<file path="config.mk">
export PLATFORM = ihp-sg13g2
export DESIGN_NAME = instruction_fetch_unit
export DESIGN_NICKNAME = d
export VERILOG_FILES = /design/src/rtl/instruction_fetch_unit.sv
export SDC_FILE = /design/constraint.sdc
export NUM_CORES = 1
export LEC_CHECK = 0
export ABC_AREA = 1
export BUFFER_PORTS_ARGS = -buffer_cell sg13g2_buf_2
export CAP_MARGIN = 20
export CORE_MARGIN = 20
export CORE_UTILIZATION = 45
export DETAILED_ROUTE_END_ITERATION = 7
export GPL_TIMING_DRIVEN = 0
export PLACE_DENSITY = 0.72
export SETUP_SLACK_MARGIN = 0.5
export SLEW_MARGIN = 25
export SYNTH_ARGS = -nofsm -noshare
export SYNTH_HDL_FRONTEND = slang
export SYNTH_SLANG_ARGS = --single-unit
</file>
<file path="constraint.sdc">
create_clock -name clk -period 2.2 [get_ports clk]
set_clock_uncertainty 0.1 [all_clocks]
set_input_delay 0.44 -clock clk [delete_from_list [all_inputs] [get_ports clk]]
set_output_delay 0.44 -clock clk [all_outputs]
set_load 0.1 [all_outputs]
</file>
<file path="src/rtl/instruction_fetch_unit.sv">
// Fetch stage: owns the PC, issues one word fetch at a time to instruction memory and
// buffers returned words in a 2-entry queue presented to decode by valid/ready.
module instruction_fetch_unit #(
  parameter logic [31:0] RESET_PC = 32'h0040_0000,
  parameter logic [31:0] NOP_WORD = 32'h0000_0013
) (
  input  logic        clk,
  input  logic        reset,
  output logic        imem_req_o,
  output logic [31:0] imem_addr_o,
  input  logic        imem_ready_i,
  input  logic        imem_rvalid_i,
  input  logic [31:0] imem_rdata_i,
  input  logic        redirect_i,
  input  logic [31:0] redirect_pc_i,
  output logic        instr_valid_o,
  input  logic        instr_ready_i,
  output logic [31:0] Instruction_bus_o,
  output logic [6:0]  op_o,
  output logic [31:0] pc_o,
  output logic        misaligned_o
);

  typedef enum logic [1:0] {StReq, StWait, StHold, StDiscard} state_e;

  state_e      state_q, state_d;
  logic [1:0]  occ_q, occ_d;
  logic [31:0] pc0_q, pc0_d, pc1_q, pc1_d;
  logic [31:0] data0_q, data0_d, data1_q, data1_d;
  logic [31:0] fetch_pc_q, fetch_pc_d;
  logic        misaligned_q, misaligned_d;

  logic       req;
  logic       pop;
  logic       push;
  logic       outstanding;
  logic [1:0] occ_pop;

  always_comb begin
    req         = (state_q == StReq) && (occ_q != 2'd2);
    pop         = (occ_q != 2'd0) && instr_ready_i && !redirect_i;
    push        = (state_q == StWait) && imem_rvalid_i && !redirect_i;
    // A fetch is in flight past this edge unless its response lands now.
    outstanding = (((state_q == StWait) || (state_q == StDiscard)) && !imem_rvalid_i) ||
                  (req && imem_ready_i);
    occ_pop     = occ_q - {1'b0, pop};

    state_d      = state_q;
    pc0_d        = pc0_q;
    pc1_d        = pc1_q;
    data0_d      = data0_q;
    data1_d      = data1_q;
    fetch_pc_d   = fetch_pc_q;
    misaligned_d = 1'b0;

    if (pop) begin
      pc0_d   = pc1_q;
      data0_d = data1_q;
    end
    if (push) begin
      if (occ_pop == 2'd0) begin
        pc0_d   = fetch_pc_q;
        data0_d = imem_rdata_i;
      end else begin
        pc1_d   = fetch_pc_q;
        data1_d = imem_rdata_i;
      end
      fetch_pc_d = fetch_pc_q + 32'd4;
    end
    occ_d = occ_pop + {1'b0, push};

    unique case (state_q)
      StReq: begin
        if (occ_q == 2'd2)     state_d = StHold;
        else if (imem_ready_i) state_d = StWait;
      end
      StWait: begin
        if (imem_rvalid_i) state_d = (occ_d < 2'd2) ? StReq : StHold;
      end
      StHold: begin
        if (occ_d < 2'd2) state_d = StReq;
      end
      StDiscard: begin
        if (imem_rvalid_i) state_d = StReq;
      end
      default: state_d = StReq;
    endcase

    if (redirect_i) begin
      occ_d        = 2'd0;
      fetch_pc_d   = {redirect_pc_i[31:2], 2'b00};
      misaligned_d = (redirect_pc_i[1:0] != 2'b00);
      state_d      = outstanding ? StDiscard : StReq;
    end
  end

  always_ff @(posedge clk) begin
    if (!reset) begin
      state_q      <= StReq;
      occ_q        <= 2'd0;
      pc0_q        <= 32'd0;
      pc1_q        <= 32'd0;
      data0_q      <= 32'd0;
      data1_q      <= 32'd0;
      fetch_pc_q   <= RESET_PC;
      misaligned_q <= 1'b0;
    end else begin
      state_q      <= state_d;
      occ_q        <= occ_d;
      pc0_q        <= pc0_d;
      pc1_q        <= pc1_d;
      data0_q      <= data0_d;
      data1_q      <= data1_d;
      fetch_pc_q   <= fetch_pc_d;
      misaligned_q <= misaligned_d;
    end
  end

  always_comb begin
    // Gate with reset so no request is seen while reset is held.
    imem_req_o        = req && reset;
    imem_addr_o       = fetch_pc_q;
    instr_valid_o     = (occ_q != 2'd0);
    Instruction_bus_o = instr_valid_o ? data0_q : NOP_WORD;
    op_o              = Instruction_bus_o[6:0];
    pc_o              = instr_valid_o ? pc0_q : 32'd0;
    misaligned_o      = misaligned_q;
  end

endmodule

</file>
==> results by group <==
STA
  • Setup TNS: -8.30 ns
  • Max Fclk: 337 MHz
  • Final Setup Violations: 28
  • Worst Max-Slew Pin Slew: 0.294 ns
  • Slew margin rel.: 88.3%
  • Fin worst setup slack: -0.765 ns
  • Max-fanout violation count: 1
  • Unrepaired setup endpoints after global routing: true
  • Final hold violations: 0
  • Fin crit share: 135%
  • Min Tclk post-route: 2.97 ns
  • Pins over their slew limit: 0

Setup path
  • Worst EP required: 2.34 ns
  • CP most frequent cell: buf_1
  • Maximum fanout along the worst path: 5
  • Critical Path Source Type: flip-flop
  • Worst setup path start: imem_addr_o[5]
  • Worst EP arrival: 3.11 ns
  • R2R depth: 30
  • Crit path capture type: flip-flop
  • Critical-path top delay cell: dfrbpq_2
  • Worst r2r src: imem_addr_o[5]
  • Largest stage delay, worst path: 0.21 ns
  • Kind of critical path: reg2reg

Pwr
  • Clk network pwr share: 40.1%
  • Internal power: 6.51 mW
  • VDD IR-drop max: 9400 uV
  • Switching share of power: 19.4%
  • Sw power: 1.57 mW
  • Pwr/cell area: 296 nW/um2
  • Sequential power share: 50.4%
  • Total chip power: 8.08 mW
  • Comb pwr share: 9.5%
  • P_leak: 666 nW

Yosys
  • Post-synth top area cell: dfrbpq_1
  • Predominant post-synthesis flop cell: dfrbpq_1
  • Flop and latch count out of synthesis: 161
  • Synth top area share: 52.7%
  • Post-Synthesis Cell Area: 15000 um2
  • Sequential share of the synthesized area: 52.7%
  • Syn_area_per_cell: 15.1 um2
  • Mapped Cells: 992
  • Synth top cells by count: 183 x nor2_1, 161 x dfrbpq_1, 121 x inv_1
  • Most common cell in the netlist: nor2_1
  • Yosys warnings: 1
  • Yosys cell types: 25
  • Largest cells by area after synthesis: dfrbpq_1 53%, nor2_1 8.9%, a221oi_1 6.2%

Clocking
  • Clock transition at the registers of the reported paths: 0.03 ns
  • CTS Buf Count: 49
  • Clock Tree Root: buf_8
  • CTS tree: built
  • CTS Buffer Depth: 3
  • Hold buffers post-CTS: 0
  • Max H-tree Level: 5
  • TritonCTS Sinks: 161
  • Latest clock arrival within the worst-skew pair: 0.38 ns

Cells and area
  • # fillers: 946
  • N_diodes: 0
  • Final core occ: 84.3%
  • Area Overhead vs Synth: 82.1%
  • Nets: 1699
  • Layout cell share with drive strength beyond 1: 36.0%
  • Post-Layout Cell Count: 1629

Drt
  • Drt drc: 0
  • Routed via count: 10.2k
  • Final routed wire length divided by cell count: 35.0 um
  • Initial DRC count: 922
  • Post-DR vias/cell: 6.28
  • TritonRoute pass-1 iters: 5
  • Detailed Route WL: 57.0 mm
  • Routed Antenna Nets: 0

Global routing
  • Total global-route track usage: 12.3%
  • Initial antenna violation count: 0
  • Vias in the first global route: 9266
  • Largest net degree at the start of global routing: 17
  • Global route total overflow: 0
  • Wire length of the first global-routing pass: 68.3 mm

Floorplanning
  • Die H: 222 um
  • Initial core utilization: 46.3%
  • Number of primary I/O pins: 176
  • Tapcells: 0
  • Cell row count: 47
  • Core area: 32300 um2
  • Area of the die: 49500 um2
  • Chip width: 222 um

Min path
  • Worst Hold Depth: 2
  • HP Start: pc1_q[23]
  • Hold crit path type: reg2reg

Placement
  • Placed Cells: 1399
  • Setup WS pre-CTS: -0.660 ns
  • DP HPWL: 30.2 mm
  • Final RePlAce weighted congestion: 0.527
  • PortBufs: 172

Run status
  • Violated checks: max-fanout violations, negative setup slack
  • Status: finished, violations left

Run
  • Max_cap viols: 0
-- path summary, 6_finish.rpt --
check	endpoint	slack [ns]
worst min-delay path	pc1_q[23]	0.19
worst min register to register	pc1_q[23]	0.19
worst max-delay path	imem_addr_o[10]	-0.77
worst max register to register	imem_addr_o[10]	-0.77
-- sequential cells by signal, indices dropped and copies added, names as in the netlist --
| register | flops |
|---|---|
| state_q | 2 |
| pc1_q | 30 |
| occ_q | 2 |
| pc0_q | 32 |
| data1_q | 32 |
| imem_addr_o | 30 |
| misaligned_o | 1 |
| data0_q | 32 |
-- final cells by class --
cell class	instances	area (um2)	share of cell area [%]
Clock inverter	1	5.44	0.0200
Tie cell	163	1180	4.34
Buffer	84	2090	7.66
Timing Repair Buffer	425	7440	27.3
Inverter	123	744	2.73
Multi-Input combinational cell	622	6380	23.4
Sequential cell	161	7900	29.0
Clock buffer	50	1510	5.55
-- worst max-delay path: cells and delay by family, from the launching register on --
family          cells  cell delay [ns]
compound gates      2             0.26
simple gates        3             0.42
flops               1             0.21
buf+inv            25             1.83
-- power groups by stage --
stage | combinational [mW] | sequential (mW) | clock [mW]
floorplan | 0.235 | 4.20 | 0
global placement | 0.476 | 4.10 | 0
detailed placement | 0.504 | 4.10 | 0
CTS | 0.622 | 4.07 | 3.18
global route | 0.799 | 4.08 | 3.36
finish | 0.766 | 4.07 | 3.24
-- routing by layer --
| layer | track usage (%) | routed length [um] | vias up |
|---|---|---|---|
| Metal5 | 0 | 122 | - |
| Metal4 | 1.97 | 6340 | 26 |
| Metal3 | 18.1 | 22400 | 803 |
| Metal2 | 30.7 | 28100 | 4837 |
| Metal1 | - | - | 4562 |
-- cells in the final DEF, fill, tap and decap left out, types with 13 or more instances in the layout --
cell / n
nand2_2: 15
buf_4: 13
nor2b_1: 33
nor2_2: 17
inv_2: 14
a21oi_2: 55
nand2_1: 22
o21ai_1: 72
a21oi_1: 42
buf_2: 136
tiehi: 161
nand3_1: 27
buf_16: 116
buf_1: 158
buf_8: 136
nor2_1: 166
a22oi_1: 29
inv_1: 105
dfrbpq_1: 152
nor2b_2: 58
a221oi_1: 64
-- per-stage QoR --
step | hold WS [ns] | instance area (um2)
CTS | 0.162 | 25000
global route | 0.180 | 27300
detailed placement | 0.176 | 18500
global placement | 0.169 | 18000
floorplan | 0.157 | 16400
finish | 0.194 | 27300
-- logic make-up after synthesis --
group                     Yosys count  synth area share (%)
DFF                               161                  52.7
other                               2                0.0970
and+or+nand+nor                   358                  19.5
buffers and inverters             207                  8.96
AOI/OAI and AO/OA                 262                  18.6
xor gates and xnor gates            2                 0.194
-- timing repair --
item / 4_1_cts / 5_1_grt
gates resized for setup: 492 / 215
setup buffers: 132 / 47
pin swaps: 75 / 85
endpoints found under the setup margin: 219 / 226
Power figures use the tool's default switching activity.
